This design was run with a modified .lib file in place of the original IHP SG13G2 PDK's. Gate delays, capacitances and power were changed (see the excerpt below), so these are not the results of the original IHP SG13G2. The PDK's .lef, .gds and wire RC files are unchanged.

<file path="config.mk">
export PLATFORM = ihp-sg13g2
export DESIGN_NAME = fpu_issue_seq_flat
export DESIGN_NICKNAME = d
export VERILOG_FILES = /design/src/rtl/fpu_pkg.sv /design/src/rtl/fpu_issue_seq_if.sv /design/src/rtl/fpu_req_fifo.sv /design/src/rtl/fpu_issue_seq.sv /design/src/flat_wrapper.sv
export SDC_FILE = /design/constraint.sdc
export NUM_CORES = 1
export LEC_CHECK = 0
export BUFFER_PORTS_ARGS = -buffer_cell sg13g2_buf_2
export CAP_MARGIN = 25
export CORE_ASPECT_RATIO = 1.5
export CORE_MARGIN = 24
export CORE_UTILIZATION = 44
export DETAILED_ROUTE_END_ITERATION = 10
export LIB_FILES = /design/modified/sg13g2_stdcell_typ_1p20V_25C.lib
export PLACE_DENSITY = 0.65
export SLEW_MARGIN = 20
export SYNTH_ARGS = -nofsm -noshare
export SYNTH_HDL_FRONTEND = slang
export SYNTH_SLANG_ARGS = --single-unit
</file>
<file path="constraint.sdc">
create_clock -name clk -period 2.9 [get_ports clk]
set_input_delay 0.29 -clock clk [delete_from_list [all_inputs] [get_ports clk]]
set_output_delay 0.29 -clock clk [all_outputs]
set_load 0.01 [all_outputs]
</file>
<file path="src/rtl/fpu_pkg.sv">
// Shared types and constants for the fpu operand-issue front end.
package fpu_pkg;

   localparam int FP_W     = 32;
   localparam int EXP_W    = 6;
   localparam int MAN_W    = 25;
   localparam int EXP_BIAS = 31;

   localparam int OP_W = 2;
   localparam logic [OP_W-1:0] OP_ADD = 2'b00;

   localparam int STATUS_W     = 4;
   localparam int ST_EXACT     = 3;
   localparam int ST_OVERFLOW  = 2;
   localparam int ST_UNDERFLOW = 1;
   localparam int ST_INEXACT   = 0;

   typedef enum logic [1:0] {
      IDLE = 2'd0,
      HOLD = 2'd1,
      RESP = 2'd2
   } seq_state_t;

   typedef struct packed {
      logic [FP_W-1:0] a;
      logic [FP_W-1:0] b;
      logic [OP_W-1:0] op;
   } fpu_req_t;

endpackage

</file>
<file path="src/rtl/fpu_issue_seq_if.sv">
// Request and result streams of the issue sequencer, both valid/ready.
// master is the upstream/downstream environment, slave is the sequencer.
interface fpu_issue_seq_if;
   import fpu_pkg::*;

   logic                in_valid;
   logic                in_ready;
   logic [FP_W-1:0]     in_a;
   logic [FP_W-1:0]     in_b;
   logic [OP_W-1:0]     in_op;

   logic                out_valid;
   logic                out_ready;
   logic [FP_W-1:0]     out_data;
   logic [STATUS_W-1:0] out_status;

   modport master (
      output in_valid, in_a, in_b, in_op, out_ready,
      input  in_ready, out_valid, out_data, out_status
   );

   modport slave (
      input  in_valid, in_a, in_b, in_op, out_ready,
      output in_ready, out_valid, out_data, out_status
   );
endinterface

</file>
<file path="src/rtl/fpu_req_fifo.sv">
// Synchronous request FIFO. Occupancy is held in a registered count so
// full/empty never depend combinationally on push or pop.
module fpu_req_fifo
   import fpu_pkg::*;
#(
   parameter int DEPTH = 4
) (
   input  logic                   clk,
   input  logic                   reset,
   input  logic                   push,
   input  fpu_req_t               push_data,
   input  logic                   pop,
   output fpu_req_t               pop_data,
   output logic                   full,
   output logic                   empty,
   output logic [$clog2(DEPTH):0] count
);

   localparam int PTR_W = $clog2(DEPTH);
   localparam int CNT_W = PTR_W + 1;

   fpu_req_t         mem [DEPTH];
   logic [PTR_W-1:0] wr_ptr;
   logic [PTR_W-1:0] rd_ptr;
   logic             do_push;
   logic             do_pop;

   assign full     = (count == CNT_W'(DEPTH));
   assign empty    = (count == '0);
   assign do_push  = push & ~full;
   assign do_pop   = pop & ~empty;
   assign pop_data = mem[rd_ptr];

   // Pointer and occupancy tracking; pointers wrap naturally at DEPTH.
   always_ff @(posedge clk or negedge reset) begin
      if (!reset) begin
         wr_ptr <= '0;
         rd_ptr <= '0;
         count  <= '0;
      end else begin
         if (do_push) wr_ptr <= wr_ptr + PTR_W'(1);
         if (do_pop)  rd_ptr <= rd_ptr + PTR_W'(1);
         unique case ({do_push, do_pop})
            2'b10:   count <= count + CNT_W'(1);
            2'b01:   count <= count - CNT_W'(1);
            default: count <= count;
         endcase
      end
   end

   // Storage array; contents need no reset since count gates visibility.
   always_ff @(posedge clk) begin
      if (do_push) mem[wr_ptr] <= push_data;
   end

endmodule

</file>
<file path="src/rtl/fpu_issue_seq.sv">
// Operand-issue front end for the multi-cycle fpu core. Requests are
// queued, driven onto the fpu for a fixed settle window, and the result
// is captured and offered downstream.
//
//   state | meaning
//   IDLE  | nothing in flight; issue head of FIFO when non-empty
//   HOLD  | fpu inputs held; count down the settle window
//   RESP  | result captured and offered; wait for out_ready
module fpu_issue_seq
   import fpu_pkg::*;
#(
   parameter int FIFO_DEPTH  = 4,
   parameter int HOLD_CYCLES = 100
) (
   input  logic                clk,
   input  logic                reset,
   fpu_issue_seq_if.slave      io,
   output logic [FP_W-1:0]     fpu_a,
   output logic [FP_W-1:0]     fpu_b,
   output logic [OP_W-1:0]     fpu_op,
   input  logic [FP_W-1:0]     fpu_data,
   input  logic [STATUS_W-1:0] fpu_status,
   output logic                busy
);

   localparam int CTR_W = $clog2(HOLD_CYCLES + 1);
   localparam int CNT_W = $clog2(FIFO_DEPTH) + 1;

   seq_state_t       state;
   logic [CTR_W-1:0] counter;

   fpu_req_t         push_req;
   fpu_req_t         head;
   logic             fifo_full;
   logic             fifo_empty;
   logic [CNT_W-1:0] fifo_count;
   logic             in_push;
   logic             pop;

   assign push_req    = '{a: io.in_a, b: io.in_b, op: io.in_op};
   assign io.in_ready = reset & ~fifo_full;
   assign in_push     = io.in_valid & io.in_ready;

   // Pop only from registered state: IDLE with work, or a RESP handshake.
   assign pop = ~fifo_empty &
                ((state == IDLE) | ((state == RESP) & io.out_ready));

   assign busy = (state != IDLE) | (fifo_count != '0);

   fpu_req_fifo #(
      .DEPTH (FIFO_DEPTH)
   ) u_fifo (
      .clk       (clk),
      .reset     (reset),
      .push      (in_push),
      .push_data (push_req),
      .pop       (pop),
      .pop_data  (head),
      .full      (fifo_full),
      .empty     (fifo_empty),
      .count     (fifo_count)
   );

   // Issue/hold/respond sequencer; all fpu-facing and result outputs registered.
   always_ff @(posedge clk or negedge reset) begin
      if (!reset) begin
         state         <= IDLE;
         counter       <= '0;
         fpu_a         <= '0;
         fpu_b         <= '0;
         fpu_op        <= '0;
         io.out_valid  <= 1'b0;
         io.out_data   <= '0;
         io.out_status <= '0;
      end else begin
         unique case (state)
            IDLE: begin
               if (pop) begin
                  fpu_a   <= head.a;
                  fpu_b   <= head.b;
                  fpu_op  <= head.op;
                  counter <= CTR_W'(HOLD_CYCLES);
                  state   <= HOLD;
               end
            end
            HOLD: begin
               counter <= counter - CTR_W'(1);
               if (counter == CTR_W'(1)) begin
                  io.out_data   <= fpu_data;
                  io.out_status <= fpu_status;
                  io.out_valid  <= 1'b1;
                  state         <= RESP;
               end
            end
            RESP: begin
               if (io.out_ready) begin
                  io.out_valid <= 1'b0;
                  if (pop) begin
                     fpu_a   <= head.a;
                     fpu_b   <= head.b;
                     fpu_op  <= head.op;
                     counter <= CTR_W'(HOLD_CYCLES);
                     state   <= HOLD;
                  end else begin
                     state <= IDLE;
                  end
               end
            end
            default: state <= IDLE;
         endcase
      end
   end

endmodule

</file>
<file path="src/flat_wrapper.sv">
// flat-port wrapper written by rule: the top's interface ports become plain ports
module fpu_issue_seq_flat import fpu_pkg::*;
#(
   parameter int FIFO_DEPTH  = 4,
   parameter int HOLD_CYCLES = 100
)
  (clk, reset, fpu_a, fpu_b, fpu_op, fpu_data, fpu_status, busy, io_in_valid, io_in_a, io_in_b, io_in_op, io_out_ready, io_in_ready, io_out_valid, io_out_data, io_out_status);
  fpu_issue_seq_if io_i ();
  input  logic clk;
  input  logic reset;
  output logic [FP_W-1:0] fpu_a;
  output logic [FP_W-1:0] fpu_b;
  output logic [OP_W-1:0] fpu_op;
  input  logic [FP_W-1:0] fpu_data;
  input  logic [STATUS_W-1:0] fpu_status;
  output logic busy;
  input wire logic [$bits(io_i.in_valid)-1:0] io_in_valid;
  input wire logic [$bits(io_i.in_a)-1:0] io_in_a;
  input wire logic [$bits(io_i.in_b)-1:0] io_in_b;
  input wire logic [$bits(io_i.in_op)-1:0] io_in_op;
  input wire logic [$bits(io_i.out_ready)-1:0] io_out_ready;
  output wire logic [$bits(io_i.in_ready)-1:0] io_in_ready;
  output wire logic [$bits(io_i.out_valid)-1:0] io_out_valid;
  output wire logic [$bits(io_i.out_data)-1:0] io_out_data;
  output wire logic [$bits(io_i.out_status)-1:0] io_out_status;
  assign io_i.in_valid = io_in_valid;
  assign io_i.in_a = io_in_a;
  assign io_i.in_b = io_in_b;
  assign io_i.in_op = io_in_op;
  assign io_i.out_ready = io_out_ready;
  assign io_in_ready = io_i.in_ready;
  assign io_out_valid = io_i.out_valid;
  assign io_out_data = io_i.out_data;
  assign io_out_status = io_i.out_status;
  fpu_issue_seq #(.FIFO_DEPTH(FIFO_DEPTH), .HOLD_CYCLES(HOLD_CYCLES)) u_core (.clk(clk), .reset(reset), .io(io_i), .fpu_a(fpu_a), .fpu_b(fpu_b), .fpu_op(fpu_op), .fpu_data(fpu_data), .fpu_status(fpu_status), .busy(busy));
endmodule
</file>
<file path="ihp-sg13g2_excerpts/config.mk">
# Excerpt of ihp-sg13g2/config.mk
# The design's config.mk overrides what is set with ?=.
export DONT_USE_CELLS += \
sg13g2_lgcp_1 \
sg13g2_sighold \
sg13g2_slgcp_1 \
sg13g2_dfrbp_2
export CORE_MARGIN ?= 17.5
export PLACE_DENSITY ?= 0.65
export MIN_ROUTING_LAYER    ?= Metal2
export MAX_ROUTING_LAYER    ?= Metal5
</file>
<file path="ihp-sg13g2_excerpts/tech.lef">
# Excerpt of ihp-sg13g2/lef/sg13g2_tech.lef
LAYER Metal2
  TYPE ROUTING ;
  DIRECTION VERTICAL ;
  PITCH 0.48 ;
  WIDTH 0.20 ;
END Metal2
LAYER Metal3
  TYPE ROUTING ;
  DIRECTION HORIZONTAL ;
  PITCH 0.42 ;
  WIDTH 0.20 ;
END Metal3
LAYER Metal4
  TYPE ROUTING ;
  DIRECTION VERTICAL ;
  PITCH 0.48 ;
  WIDTH 0.20 ;
END Metal4
LAYER Metal5
  TYPE ROUTING ;
  DIRECTION HORIZONTAL ;
  PITCH 0.42 ;
  WIDTH 0.20 ;
END Metal5
# Excerpt of ihp-sg13g2/lef/sg13g2_stdcell.lef
SITE CoreSite
  CLASS CORE ;
  SIZE 0.48 BY 3.78 ;
END CoreSite
</file>
<file path="ihp-sg13g2_excerpts/setRC.tcl">
# Excerpt of ihp-sg13g2/setRC.tcl
# Resistance in kohm and capacitance in pF, per um of wire. Final timing uses extracted values instead.
set_layer_rc -layer Metal2 -resistance 2.53519E-03 -capacitance 1.69121E-04
set_layer_rc -layer Metal3 -resistance 1.54329E-03 -capacitance 1.82832E-04
set_layer_rc -layer Metal4 -resistance 6.31424E-04 -capacitance 1.66454E-04
set_layer_rc -layer Metal5 -resistance 6.84051E-04 -capacitance 8.57431E-05
set_wire_rc -signal -resistance 2.07259E-03 -capacitance 1.73072E-04
set_wire_rc -clock -resistance 2.48603E-03 -capacitance 1.44812E-04
</file>
<file path="ihp-sg13g2_excerpts/modified/cells.lib">
/* modified .lib: these are not the original PDK's values */
/* Excerpt of the modified library that the flow read. It holds, for a selection of cell families,
   the type with the most total area after synthesis (run 1). It also covers part of the worst setup
   path after layout (run 1). Some of that path's arcs have their delay table, with only the index
   points near the path's slews and loads. Of an arc's conditions, only those that set its delay on
   the path are kept. The other tables are samples, cut to their first index points. Everything else
   is left out. */
/* /design/modified/sg13g2_stdcell_typ_1p20V_25C.lib (modified) */
library (sg13g2_stdcell_typ_1p20V_25C) {
  delay_model : table_lookup;
  capacitive_load_unit (1,pf);
  leakage_power_unit : "1pW";
  time_unit : "1ns";
  voltage_unit : "1V";
  input_threshold_pct_fall : 50;
  input_threshold_pct_rise : 50;
  nom_voltage : 1.2;
  output_threshold_pct_fall : 50;
  output_threshold_pct_rise : 50;
  slew_lower_threshold_pct_fall : 20;
  slew_lower_threshold_pct_rise : 20;
  slew_upper_threshold_pct_fall : 80;
  slew_upper_threshold_pct_rise : 80;
  power_lut_template (POWER_7x7ds1) {
    variable_1 : input_transition_time;
    variable_2 : total_output_net_capacitance;
  }
  lu_table_template (TIMING_DELAY_7x7ds1) {
    variable_1 : input_net_transition;
    variable_2 : total_output_net_capacitance;
  }
  power_lut_template (passive_POWER_7x1ds1) {
    variable_1 : input_transition_time;
  }
  cell (sg13g2_a21oi_1) {
    area : 9.072;
    cell_leakage_power : 89.2921;
    pin (Y) {
      direction : "output";
      function : "!((A1*A2)+B1)";
      timing () {
        related_pin : "A1";
        timing_sense : negative_unate;
        timing_type : combinational;
        cell_rise (TIMING_DELAY_7x7ds1) {
          index_1 ("0.0186, 0.0966, 0.174");
          index_2 ("0.001, 0.0234");
          values ( \
            "0.0670816, 0.255545", \
            "0.103886, 0.301962", \
            "0.124033, 0.340986" \
          );
        }
      }
    }
    pin (A1) {
      direction : "input";
      capacitance : 0.00247141;
    }
    pin (A2) {
      direction : "input";
      capacitance : 0.00250058;
    }
    pin (B1) {
      direction : "input";
      capacitance : 0.0023602;
    }
  }
  cell (sg13g2_and3_1) {
    area : 12.7008;
    cell_leakage_power : 152.528;
    pin (X) {
      direction : "output";
      function : "(A*B*C)";
      timing () {
        related_pin : "A";
        timing_sense : positive_unate;
        timing_type : combinational;
        cell_rise (TIMING_DELAY_7x7ds1) {
          index_1 ("0.0186, 0.0966");
          index_2 ("0.001, 0.0234");
          values ( \
            "0.113275, 0.20854", \
            "0.153342, 0.249251" \
          );
        }
      }
    }
    pin (A) {
      direction : "input";
      capacitance : 0.00190179;
    }
    pin (B) {
      direction : "input";
      capacitance : 0.00188581;
    }
    pin (C) {
      direction : "input";
      capacitance : 0.00189186;
    }
  }
  cell (sg13g2_buf_1) {
    area : 7.2576;
    pin (X) {
      direction : "output";
      function : "A";
      timing () {
        related_pin : "A";
        timing_sense : positive_unate;
        timing_type : combinational;
        cell_rise (TIMING_DELAY_7x7ds1) {
          index_1 ("0.0186, 0.0966, 0.174, 0.3294, 0.6408");
          index_2 ("0.0234, 0.039, 0.0648, 0.108");
          values ( \
            "0.10609, 0.14618, 0.212353, 0.322891", \
            "0.13729, 0.177445, 0.243515, 0.354222", \
            "0.157117, 0.197196, 0.263377, 0.373936", \
            "0.186488, 0.226491, 0.292373, 0.402803", \
            "0.229087, 0.268748, 0.334546, 0.444565" \
          );
        }
      }
    }
    pin (A) {
      direction : "input";
      capacitance : 0.00219549;
    }
  }
  cell (sg13g2_buf_16) {
    area : 45.36;
    cell_leakage_power : 900.504;
    pin (X) {
      direction : "output";
      function : "A";
      internal_power () {
        related_pin : "A";
        rise_power (POWER_7x7ds1) {
          index_1 ("0.0186, 0.0966, 0.174");
          index_2 ("0.001, 0.3744");
          values ( \
            "0.0681202, 0.0758064", \
            "0.067049, 0.0723839", \
            "0.0681402, 0.0712148" \
          );
        }
      }
    }
    pin (A) {
      direction : "input";
      capacitance : 0.0165384;
    }
  }
  cell (sg13g2_dfrbpq_1) {
    area : 48.9888;
    cell_leakage_power : 423.728;
    pin (Q) {
      direction : "output";
      function : "IQ";
      timing () {
        related_pin : "CLK";
        timing_sense : non_unate;
        timing_type : rising_edge;
        cell_rise (TIMING_DELAY_7x7ds1) {
          index_1 ("0.0186, 0.0966");
          index_2 ("0.001, 0.0234");
          values ( \
            "0.137555, 0.194969", \
            "0.170617, 0.228538" \
          );
        }
      }
    }
    pin (CLK) {
      direction : "input";
      capacitance : 0.00216035;
      internal_power () {
        rise_power (passive_POWER_7x1ds1) {
          index_1 ("0.0186, 0.0966");
          values ( \
            "0.0110468, 0.0106605" \
          );
        }
      }
    }
    pin (D) {
      direction : "input";
      capacitance : 0.0011073;
    }
    pin (RESET_B) {
      direction : "input";
      capacitance : 0.00396759;
    }
    ff (IQ,IQN) {
      clear : "RESET_B'";
      clocked_on : "CLK";
      next_state : "D";
    }
  }
  cell (sg13g2_inv_1) {
    area : 5.4432;
    cell_leakage_power : 80.6441;
    pin (Y) {
      direction : "output";
      function : "!(A)";
      timing () {
        related_pin : "A";
        timing_sense : negative_unate;
        timing_type : combinational;
        cell_rise (TIMING_DELAY_7x7ds1) {
          index_1 ("0.0186, 0.0966");
          index_2 ("0.001, 0.0234, 0.039");
          values ( \
            "0.0172743, 0.0713134, 0.107635", \
            "0.0334601, 0.106998, 0.144767" \
          );
        }
      }
    }
    pin (A) {
      direction : "input";
      capacitance : 0.00229396;
    }
  }
  cell (sg13g2_mux2_1) {
    area : 18.144;
    cell_leakage_power : 167.511;
    pin (X) {
      direction : "output";
      function : "(!S*A0)+(S*A1)";
      timing () {
        related_pin : "S";
        timing_sense : negative_unate;
        timing_type : combinational;
        when : "(A0 * !A1)";
        cell_fall (TIMING_DELAY_7x7ds1) {
          index_1 ("0.174, 0.3294");
          index_2 ("0.001, 0.0234");
          values ( \
            "0.189401, 0.25397", \
            "0.219306, 0.283968" \
          );
        }
      }
      internal_power () {
        related_pin : "S";
        rise_power (POWER_7x7ds1) {
          index_1 ("0.0186, 0.0966, 0.174");
          index_2 ("0.001, 0.0234");
          values ( \
            "0.00989368, 0.0103085", \
            "0.00979412, 0.0101879", \
            "0.00976011, 0.0100768" \
          );
        }
      }
    }
    pin (A0) {
      direction : "input";
      capacitance : 0.00269713;
    }
    pin (A1) {
      direction : "input";
      capacitance : 0.00279807;
    }
    pin (S) {
      direction : "input";
      capacitance : 0.0048988;
    }
  }
  cell (sg13g2_nand2_1) {
    area : 7.2576;
    cell_leakage_power : 82.0581;
    pin (Y) {
      direction : "output";
      function : "!(A*B)";
      timing () {
        related_pin : "A";
        timing_sense : negative_unate;
        timing_type : combinational;
        cell_rise (TIMING_DELAY_7x7ds1) {
          index_1 ("0.0186, 0.0966");
          index_2 ("0.001, 0.0234");
          values ( \
            "0.0188559, 0.072094", \
            "0.0362756, 0.107496" \
          );
        }
      }
    }
    pin (A) {
      direction : "input";
      capacitance : 0.00230874;
    }
    pin (B) {
      direction : "input";
      capacitance : 0.0023825;
    }
  }
  cell (sg13g2_nor3_1) {
    area : 9.072;
    cell_leakage_power : 83.674;
    pin (Y) {
      direction : "output";
      function : "!(A+B+C)";
      timing () {
        related_pin : "B";
        timing_sense : negative_unate;
        timing_type : combinational;
        cell_rise (TIMING_DELAY_7x7ds1) {
          index_1 ("0.0186, 0.0966");
          index_2 ("0.0234, 0.039");
          values ( \
            "0.362021, 0.545285", \
            "0.400518, 0.584275" \
          );
        }
      }
    }
    pin (A) {
      direction : "input";
      capacitance : 0.00219802;
    }
    pin (B) {
      direction : "input";
      capacitance : 0.00220625;
    }
    pin (C) {
      direction : "input";
      capacitance : 0.00211609;
    }
  }
  cell (sg13g2_nor3_2) {
    area : 16.3296;
    pin (Y) {
      direction : "output";
      function : "!(A+B+C)";
      timing () {
        related_pin : "B";
        timing_sense : negative_unate;
        timing_type : combinational;
        cell_fall (TIMING_DELAY_7x7ds1) {
          index_1 ("0.0186, 0.0966, 0.174");
          index_2 ("0.001, 0.0468");
          values ( \
            "0.0348349, 0.105911", \
            "0.0710367, 0.168718", \
            "0.0912494, 0.216673" \
          );
        }
      }
    }
    pin (A) {
      direction : "input";
      capacitance : 0.00420457;
    }
    pin (B) {
      direction : "input";
      capacitance : 0.00419881;
    }
    pin (C) {
      direction : "input";
      capacitance : 0.00406745;
    }
  }
  cell (sg13g2_o21ai_1) {
    area : 9.072;
    cell_leakage_power : 96.2464;
    pin (Y) {
      direction : "output";
      function : "!((A1+A2)*B1)";
      timing () {
        related_pin : "A1";
        timing_sense : negative_unate;
        timing_type : combinational;
        cell_rise (TIMING_DELAY_7x7ds1) {
          index_1 ("0.0186, 0.0966, 0.174");
          index_2 ("0.001, 0.0234, 0.039");
          values ( \
            "0.0601573, 0.201264, 0.297886", \
            "0.0858135, 0.230429, 0.327305", \
            "0.102496, 0.255389, 0.352619" \
          );
        }
      }
    }
    pin (A1) {
      direction : "input";
      capacitance : 0.00252866;
    }
    pin (A2) {
      direction : "input";
      capacitance : 0.00250545;
    }
    pin (B1) {
      direction : "input";
      capacitance : 0.00240722;
    }
  }
  cell (sg13g2_or4_1) {
    area : 14.5152;
    cell_leakage_power : 106.734;
    pin (X) {
      direction : "output";
      function : "(A+B+C+D)";
      timing () {
        related_pin : "A";
        timing_sense : positive_unate;
        timing_type : combinational;
        cell_rise (TIMING_DELAY_7x7ds1) {
          index_1 ("0.0186, 0.0966");
          index_2 ("0.001, 0.0234");
          values ( \
            "0.0574175, 0.116612", \
            "0.0940355, 0.1531" \
          );
        }
      }
    }
    pin (A) {
      direction : "input";
      capacitance : 0.00230319;
    }
    pin (B) {
      direction : "input";
      capacitance : 0.00222246;
    }
    pin (C) {
      direction : "input";
      capacitance : 0.00219331;
    }
    pin (D) {
      direction : "input";
      capacitance : 0.00212024;
    }
  }
  cell (sg13g2_tiehi) {
    area : 7.2576;
    cell_leakage_power : 65.6147;
    pin (L_HI) {
      direction : "output";
      function : "1";
    }
  }
  cell (sg13g2_xnor2_1) {
    area : 14.5152;
    cell_leakage_power : 183.081;
    pin (Y) {
      direction : "output";
      function : "!(A^B)";
      timing () {
        related_pin : "A";
        timing_sense : non_unate;
        timing_type : combinational;
        cell_rise (TIMING_DELAY_7x7ds1) {
          index_1 ("0.0186, 0.0966, 0.174");
          index_2 ("0.001, 0.0234");
          values ( \
            "0.0522203, 0.178958", \
            "0.0786603, 0.20984", \
            "0.0950853, 0.236512" \
          );
        }
      }
    }
    pin (A) {
      direction : "input";
      capacitance : 0.00511583;
    }
    pin (B) {
      direction : "input";
      capacitance : 0.00463036;
    }
  }
}
</file>
The following results are with the modified .lib, not the original.
======== The excerpt's cells in the synthesized netlist (run 1) ========
instances and area
  library cell                   count  total area (um^2)
  dfrbpq_1                       383    18762.7
  mux2_1                         361    6550.0
  buf_16                         9      408.2
  buf_1                          18     130.6
  a21oi_1                        8      72.6
  o21ai_1                        8      72.6
  nand2_1                        9      65.3
  xnor2_1                        4      58.1
  nor3_1                         6      54.4
  inv_1                          8      43.5
  and3_1                         2      25.4
  nor3_2                         1      16.3
  or4_1                          1      14.5
  tiehi                          1      7.3
  types not in the excerpt (20)  143    3574.4
  total                          962    29856.0

======== Slew, load and delay along the final worst setup path (run 1) ========
With extracted wires. A load is pins plus wire; the timer also models wire resistance, so a delay can differ from the table's value at that load.
start of the path
  kind .................................... reg2reg
  launch clock arrival .................... 0.2494 ns
arc by arc
  library cell  pins    edge in and out  wire delay to the input (ns)  input slew (ns)  fanout  load (pF)  arc delay (ns)
  dfrbpq_1      CLK->Q  rise->rise       0.0000                        0.0205           2       0.0105     0.1626
  buf_1         A->X    rise->rise       0.0001                        0.0457           8       0.0294     0.1321
  nor3_2        B->Y    rise->fall       0.0002                        0.1154           3       0.0130     0.1031
  nor3_1        B->Y    fall->rise       0.0002                        0.0650           3       0.0324     0.4895
  buf_1         A->X    rise->rise       0.0011                        0.5701           6       0.0399     0.2607
  buf_1         A->X    rise->rise       0.0015                        0.1565           6       0.0332     0.1777
  buf_1         A->X    rise->rise       0.0004                        0.1301           8       0.0556     0.2279
  mux2_1        S->X    rise->fall       0.0012                        0.2126           1       0.0030     0.2026
at the end point
  arrival time ............................ 2.0104 ns
  required time ........................... 3.0453 ns
  setup slack ............................. 1.0349 ns

The following results are with the modified .lib, not the original.
==> flow_summary.toml, run 1 <==
[flow_run]
maxCapViolCount = 0

[sta]
min_period_ps = 1865
final_hold_viol_count = 0
post-route-period-util = 0.6431
setup_viol = 0
hold-worst-slack_ps = 214.4
rsz0062_at_grt = "false"
worstMarginPinSlew_ps = 570.2
drv_fanout = 0
setup_tns_ps = 0
fmax_mhz = 536.2
final.setup_skew_ps = 4.653
slew_headroom = 0.7726
drv_slew = 0
worst_slack_ps = 1035

[global_route]
grt_pass1_wl_mm = 75.93
antenna_found_initial = 0
gr-usage-metal2 = 0.1673
busiest_layer = "Metal2"
grt-ovfl-total = 0
metal3_usage = 0.1155
grt_pass1_vias = 10153
grt_max_degree = 9
grt_usage = 0.06937
metal4_usage = 0

[synth]
synth_area_leaders = "dfrbpq_1, mux2_1, mux4_1"
synthFlopType = "dfrbpq_1"
synth_area_leader_cell = "dfrbpq_1"
synthCells = 962
synth.distinct_cells = 34
avgSynthCellArea_sq_um = 31.04
ys_ff_latch = 383
syn_area_sq_mm = 0.02986
synth_top_area_share = 0.6284
ys_seq_area_frac = 0.6284
yosys_warnings = 1

[place]
dp_cells = 1472
place_ws_ps = 872.9
dp.final_hpwl_mm = 39.09
io_buffers = 210
gp_congestion = 0.5438

[route]
vias = 8779
wire_per_inst_microns = 33.25
drtPass1Iterations = 4
ant_nets = 0
wirelength_mm = 50.87
via_per_inst = 5.738
dr.first_iter.drc_count = 227
drc = 0

[clock_network]
clockBufferDepth = 3
post-cts-setup-buffers = 0
root_buffer = "buf_16"
cts_tree = "done"
numCtsBuffers = 57
clkSinkCount = 383
cts_hold_buf = 0
clkTransAtPathRegs_ps = 20
insertion_delay_ps = 250
cts_repair_resize_count = 0
h-tree-depth = 3

[die]
die_w_microns = 260.7
die_area_sq_mm = 0.09568
num_rows = 83
die_h_microns = 367.0
nWellTaps = 0
io_pins = 211
start_util = 0.4475
coreArea_sq_mm = 0.06671

[pwr]
power_density_mw_per_mm2 = 459.1
leakage_nw = 2301
vdd_drop_max_mv = 3.269

[finish]
final_common_cell = "dfrbpq_1"
final_net_count = 1637
diodes = 0
area_growth_syn_to_layout_pct = 20.18
final_cell_mix = "dfrbpq_1, mux2_1, tiehi, buf_2, buf_1"
drive_gt1_frac = 0.1850
final_cell_count_no_fill = 1530

[hold_path]
min-delay-start = "fpu_data[21]"
hp-class = "in -> reg"

[worst_setup_path]
worstPathArrival_ps = 2010
start_kind = "flip-flop"
cp-end-kind = "flip-flop"
ff2ff_setup_slack_ps = 1030
crit_required_ps = 3050
r2r_start = "u_core.u_fifo.count[0]"
critPathLaunch = "u_core.u_fifo.count[0]"
crit_fanout = 8
path_class = "reg -> reg"

[outcome]
status = "finished, final reports clean"
state kept, by name, summed over array words and instances, names as in the netlist:
| name | count |
|---|---|
| u_core.io.out_data | 32 |
| u_core.u_fifo.mem | 264 |
| u_core.fpu_op | 2 |
| u_core.fpu_b | 32 |
| u_core.u_fifo.rd_ptr | 2 |
| u_core.u_fifo.wr_ptr | 2 |
| u_core.u_fifo.count | 3 |
| u_core.fpu_a | 32 |
| u_core.counter | 7 |
| u_core.io.out_status | 4 |
| u_core.state | 2 |
| u_core.io.out_valid | 1 |
synthesized netlist by cell type (6+ instances only):
library cell	n
a21oi_1	8
buf_1	18
buf_16	9
buf_2	18
buf_8	15
dfrbpq_1	383
inv_1	8
mux2_1	361
mux2_2	6
mux4_1	66
nand2_1	9
nor2_1	6
nor3_1	6
o21ai_1	8
final cells by class:
type	instances	area, sq um
repair buffers	312	2654
clock inverters	1	5.443
multi-input cells	505	9914
fillers	3401	30830
clock buffers	57	2586
inverters	8	43.55
tie cells	264	1916
flip-flops and latches	383	18760
worst max-delay path: stages, from the launching register on:
cell	delay [ps]
dfrbpq_1	160
buf_1	130
nor3_2	100
nor3_1	490
buf_1	260
buf_1	180
buf_1	230
mux2_1	200
cell families (layout without fill, tap and decap cells):
| family | Yosys count | after routing | synth area share |
|---|---|---|---|
| mux | 433 | 433 | 0.3076 |
| flops | 383 | 383 | 0.6284 |
| buf+inv | 73 | 378 | 0.03926 |
| simple gates | 47 | 47 | 0.01531 |
| compound gates | 20 | 20 | 0.006685 |
| xor+xnor | 5 | 5 | 0.002431 |
| other cells | 1 | 264 | 0.0002431 |
metal layers:
metal,wire (microns),vias to the layer above
Metal1,-,4806
Metal2,26940,3924
Metal3,23680,49
Metal4,250,0
Metal5,0,-
path summary, 6_finish.rpt:
kind                                          end  cells after the start
max                              u_core.fpu_b[22]                      7
min                        u_core.io.out_data[21]                      2
max reg2reg                      u_core.fpu_b[22]                      7
min reg2reg                     u_core.counter[2]                      2
max in group asynchronous        u_core.fpu_a[10]                      7
min in group asynchronous  u_core.u_fifo.count[0]                      1
per-stage QoR:
step / total power, mW / utilization / area, sq um
final: 16.47 / 0.5378 / 35880
after floorplan: 12.05 / - / 31760
after CTS: 16.59 / 0.5378 / 35880
after global routing: 17.05 / 0.5378 / 35880
after global placement: 12.43 / 0.4990 / 33290
after detailed placement: 12.53 / 0.4990 / 33290
report_power, final:
group	internal (mW)	switching (mW)
registers	9.68	0.615
clock network	2.66	1.35
logic	1.60	0.561
Power figures use the tool's default switching activity.
==> run 2: changes to the inputs <==
==> constraint.sdc (replaced) <==
create_clock -name clk -period 1.9 [get_ports clk]
set_input_delay 0.19 -clock clk [delete_from_list [all_inputs] [get_ports clk]]
set_output_delay 0.19 -clock clk [all_outputs]
set_load 0.01 [all_outputs]
The following results are with the modified .lib, not the original.
==> run 2 against run 1 <==
Compared with the run above: clock power is 53% higher; global-route usage is 0.10 points higher; maximum frequency is 26% higher; first-iteration DRC count is 2.6% higher; flip-flop and latch count stayed put; clock-buffer cell count stayed put; core utilization is 0.37 points higher; routed wire length is 0.18% higher; largest cell class unchanged; largest power group unchanged.
==> flow_summary.toml, run 2 (synthesis gave the netlist of run 1 again) <==
[pwr]
leakage_nw = 2285
power_density_mw_per_mm2 = 697.3
vdd_drop_max_mv = 7.583

[hold_path]
hp-class = "in -> reg"
min-delay-start = "fpu_data[5]"
min_path_cells = 2
min_to = "u_core.io.out_data[5]"

[sta]
min_period_ps = 1475
drv_fanout = 0
hold-worst-slack_ps = 114.5
post-route-period-util = 0.7764
final_hold_viol_count = 0
drv_slew = 0
rsz0062_at_grt = "false"
slew_headroom = 0.8633
setup_viol = 0
fmax_mhz = 677.9
setup_tns_ps = 0
worst_slack_ps = 424.9
worstMarginPinSlew_ps = 342.7
final.setup_skew_ps = 5.475

[finish]
final_net_count = 1653
diodes = 0
finish.utilization = 0.5415
top_register = "u_core.u_fifo.mem"
final_cell_mix = "dfrbpq_1, mux2_1, tiehi, buf_2, buf_1"
largest_reg_flops = 264
final_area_sq_mm = 0.03613
final_common_cell = "dfrbpq_1"
area_growth_syn_to_layout_pct = 21.01
drive_gt1_frac = 0.2050

[worst_setup_path]
r2r_cells = 5
path_class = "reg -> reg"
ff2ff_setup_slack_ps = 420
cpMaxStageDelayCell = "and2_1"
crit_family = "simple AND/OR/NAND/NOR gates"
path_cells = "or4_1, nor4_2, and2_1, buf_1, mux2_1"
max_stage_delay_ps = 330
cp-end-kind = "flip-flop"
r2r_start = "u_core.counter[2]"
start_kind = "flip-flop"
worstReg2RegEnd = "u_core.io.out_data[17]"
crit_fanout = 8
cp.depth = 5
critPathLaunch = "u_core.counter[2]"
worstPathArrival_ps = 1620
crit_required_ps = 2040
cp_num_buf_inv = 1

[clock_network]
numCtsBuffers = 57
post-cts-setup-buffers = 0
clkSinkCount = 383
h-tree-depth = 3
root_buffer = "buf_16"
cts_tree = "done"
clkTransAtPathRegs_ps = 20
insertion_delay_ps = 250
cts_repair_resize_count = 0
cts_hold_buf = 0
clockBufferDepth = 3

[route]
drc = 0
vias = 8887
ant_nets = 0
wirelength_mm = 50.96
via_per_inst = 5.748
wire_per_inst_microns = 32.96
dr.first_iter.drc_count = 233
drtPass1Iterations = 4

[global_route]
grt-ovfl-total = 0
antenna_found_initial = 0
grt_pass1_vias = 10108
grt_pass1_wl_mm = 76.65
grt_max_degree = 9
grt_usage = 0.07039

[die]
die_h_microns = 367.0
num_rows = 83
nWellTaps = 0
start_util = 0.4475
die_w_microns = 260.7
coreArea_sq_mm = 0.06671
die_area_sq_mm = 0.09568
io_pins = 211

[flow_run]
maxCapViolCount = 0

[place]
dp.final_hpwl_mm = 39.63
gp_congestion = 0.5436
place_area_sq_mm = 0.03354
place_ws_ps = 383.2
io_buffers = 210

[outcome]
status = "finished, final reports clean"
[run 2: cell count changes in the layout (fill, tap and decap cells not counted)]
cell | previous run | this run
buf_1 | 97 | 79
buf_2 | 215 | 238
buf_4 | 0 | 10
buf_8 | 0 | 1
[run 2: final cells by class]
| type | count | area, sq um |
|---|---|---|
| fillers | 3392 | 30590 |
| clock buffers | 57 | 2586 |
| inverters | 8 | 43.55 |
| flip-flops and latches | 383 | 18760 |
| multi-input cells | 505 | 9914 |
| tie cells | 264 | 1916 |
| repair buffers | 328 | 2901 |
| clock inverters | 1 | 5.443 |
[run 2: where the power goes]
group          switching [mW]  internal [mW]
sequential              0.929           14.8
combinational           0.866           2.47
clock                    2.09           4.06
[run 2: worst reg2reg max path, stage by stage (launching register included)]
cell	delay, ps
dfrbpq_1	160
or4_1	190
nor4_2	230
and2_1	330
buf_1	240
mux2_1	210
[run 2: layer usage]
metal / vias up / global-route usage / wire [microns]
Metal5: - / 0 / 0
Metal4: 0 / 0.0003640 / 283
Metal3: 33 / 0.1153 / 23680
Metal2: 4014 / 0.1719 / 27000
Metal1: 4840 / - / -
[run 2: worst max path at each step]
| stage | end | slack, ps |
|---|---|---|
| finish | u_core.io.out_data[17] | 420 |
| global route | u_core.fpu_b[13] | 290 |
| CTS | u_core.fpu_b[16] | 410 |
| global placement | u_core.fpu_b[16] | 380 |
| detailed placement | u_core.u_fifo.mem[3][34] | 380 |
| floorplan | u_core.u_fifo.mem[3][25] | 780 |
[run 2: metrics by stage]
step	power, mW	std cells
after floorplan	18.40	1225
after global placement	19.03	1488
after detailed placement	19.17	1488
after CTS	25.35	1546
after global routing	26.09	1546
final	25.19	1546
==> run 3: changes to the inputs <==
--- a/config.mk
+++ b/config.mk
@@ -5,6 +5,7 @@
 export SDC_FILE = /design/constraint.sdc
 export NUM_CORES = 1
 export LEC_CHECK = 0
+export ABC_AREA = 1
 export BUFFER_PORTS_ARGS = -buffer_cell sg13g2_buf_2
 export CAP_MARGIN = 25
 export CORE_ASPECT_RATIO = 1.5
@@ -12,7 +13,6 @@
 export CORE_UTILIZATION = 44
 export DETAILED_ROUTE_END_ITERATION = 10
 export LIB_FILES = /design/modified/sg13g2_stdcell_typ_1p20V_25C.lib
-export PLACE_DENSITY = 0.65
 export SLEW_MARGIN = 20
 export SYNTH_ARGS = -nofsm -noshare
 export SYNTH_HDL_FRONTEND = slang
==> constraint.sdc (replaced) <==
create_clock -name clk -period 1.5 [get_ports clk]
set_input_delay 0.15 -clock clk [delete_from_list [all_inputs] [get_ports clk]]
set_output_delay 0.15 -clock clk [all_outputs]
set_load 0.01 [all_outputs]
The following results are with the modified .lib, not the original.
==> run 3 against run 2 <==
Compared with the run above: routed wire length is 19% higher; die area is 5.9% higher; first-iteration DRC count is 110% higher; clock power is 27% higher; maximum frequency is 18% higher; total power is 27% higher; highest routed layer unchanged.
==> flow_summary.toml, run 3 <==
[sta]
post-route-period-util = 0.8299
drv_fanout = 0
final.setup_skew_ps = 6.103
min_period_ps = 1245
worstMarginPinSlew_ps = 273.5
slew_headroom = 0.8909
setup_tns_ps = 0
setup_viol = 0
rsz0062_at_grt = "false"
final_hold_viol_count = 0
fmax_mhz = 803.3
drv_slew = 0
worst_slack_ps = 255.1

[synth]
synth_most_common_cell = "o21ai_1"
synth_area_leaders = "dfrbpq_1, o21ai_1, nand2_1"
yosys_warnings = 1
syn_area_sq_mm = 0.03196
ys_top_cells_by_count = "o21ai_1, dfrbpq_1, nand2_1, nand2b_1, inv_1"
ys_ff_latch = 383
synthFlopType = "dfrbpq_1"
avgSynthCellArea_sq_um = 18.15
synth_top_area_share = 0.5871
synth.distinct_cells = 21
synth_area_leader_cell = "dfrbpq_1"
ys_seq_area_frac = 0.5871
synthCells = 1761

[clock_network]
cts_tree = "done"
numCtsBuffers = 57
clkSinkCount = 383
cts_hold_buf = 0
clkTransAtPathRegs_ps = 20
clockBufferDepth = 3
insertion_delay_ps = 250
h-tree-depth = 3
post-cts-setup-buffers = 0
root_buffer = "buf_16"
cts_repair_resize_count = 0

[route]
drc = 0
drtPass1Iterations = 4
wirelength_mm = 60.88
wire_per_inst_microns = 25.48
vias = 12957
via_per_inst = 5.424
dr.first_iter.drc_count = 498
ant_nets = 0

[global_route]
antenna_found_initial = 0
grt_pass1_vias = 13501
busiest_layer = "Metal2"
grt_max_degree = 9
grt-ovfl-total = 0
grt_pass1_wl_mm = 93.72
gr-usage-metal2 = 0.2010
metal3_usage = 0.1201
metal4_usage = 0
grt_usage = 0.07820

[outcome]
status = "finished, final reports clean"

[flow_run]
maxCapViolCount = 0

[finish]
drive_gt1_frac = 0.1319
top_register = "u_core.u_fifo.mem"
largest_reg_flops = 264
final_net_count = 2496
diodes = 0
fill_cells = 3975
final_cell_mix = "o21ai_1, dfrbpq_1, nand2_1, tiehi, buf_2"
area_growth_syn_to_layout_pct = 19.60
multi_input_area_sq_mm = 0.01038
regArea_sq_mm = 0.01876
final_common_cell = "o21ai_1"

[die]
nWellTaps = 0
coreArea_sq_mm = 0.07147
die_h_microns = 378.1
start_util = 0.4472
die_area_sq_mm = 0.1013
num_rows = 86
io_pins = 211
die_w_microns = 268.0

[pwr]
vdd_drop_max_mv = 31.58
power_density_mw_per_mm2 = 836.3
leakage_nw = 2446
p_total_mw = 31.96

[worst_setup_path]
crit_required_ps = 1640
start_kind = "flip-flop"
worstPathArrival_ps = 1390
crit_fanout = 8
path_class = "reg -> reg"
cp-end-kind = "flip-flop"

[place]
dp.final_hpwl_mm = 47.54
gp_congestion = 0.5503
io_buffers = 210
place_ws_ps = 92.52

[hold_path]
hp-class = "in -> reg"
==> run 3: report_power, final <==
part           switching (mW)  internal [mW]
Sequential              0.912           18.3
Clock                    2.64           5.14
Combinational            2.02           2.90
==> run 3: final cells by class <==
class	count	share of cell area
multi-input combinational	1098	0.2717
clock inverter	1	0.0001424
inverter	161	0.02340
tie	264	0.05013
sequential	383	0.4909
clock buffer	57	0.06765
timing repair buffer	425	0.09608
==> run 3: cell families after synthesis <==
family	share of synthesized area
other	0.0002271
AND/OR/NAND/NOR	0.1488
flip-flops	0.5871
buffers and inverters	0.08772
AO/OA/AOI/OAI	0.1164
XOR/XNOR	0.001817
multiplexers	0.05791
==> run 3: stage by stage <==
stage	cells	utilization	hold slack [ps]	instance area, sq um
floorplan	2024	-	221.4	33870
global placement	2330	0.4984	229.6	35610
detailed placement	2330	0.4984	232.5	35610
CTS	2388	0.5346	27.83	38210
global route	2389	0.5348	21.50	38220
finish	2389	0.5348	80.90	38220
==> run 3: path summary, 6_finish.rpt <==
kind | slack (ps) | end | start | cells past startpoint
hold reg to reg | 240 | u_core.u_fifo.mem[1][13] | u_core.u_fifo.mem[1][13] | 2
setup reg to reg | 260 | u_core.fpu_b[1] | u_core.u_fifo.rd_ptr[0] | 7
hold / removal | 80 | u_core.io.out_data[14] | fpu_data[14] | 2
min in group asynchronous | 270 | u_core.fpu_b[10] | reset | 2
max in group asynchronous | 550 | u_core.io.out_data[11] | reset | 5
setup / recovery | 260 | u_core.fpu_b[1] | u_core.u_fifo.rd_ptr[0] | 7
==> run 3: routing by layer <==
layer | vias to the layer above | routed length (microns)
Metal1 | 7051 | -
Metal2 | 5770 | 34120
Metal3 | 136 | 26020
Metal4 | 0 | 742
Metal5 | - | 0
==> run 3: critical path, cell delays in order (launching register included) <==
cell      delay (ps)
dfrbpq_1         220
inv_1            210
buf_1            230
buf_1            200
nand2b_1          70
nand3_1           30
o21ai_1           60
mux2_1           120
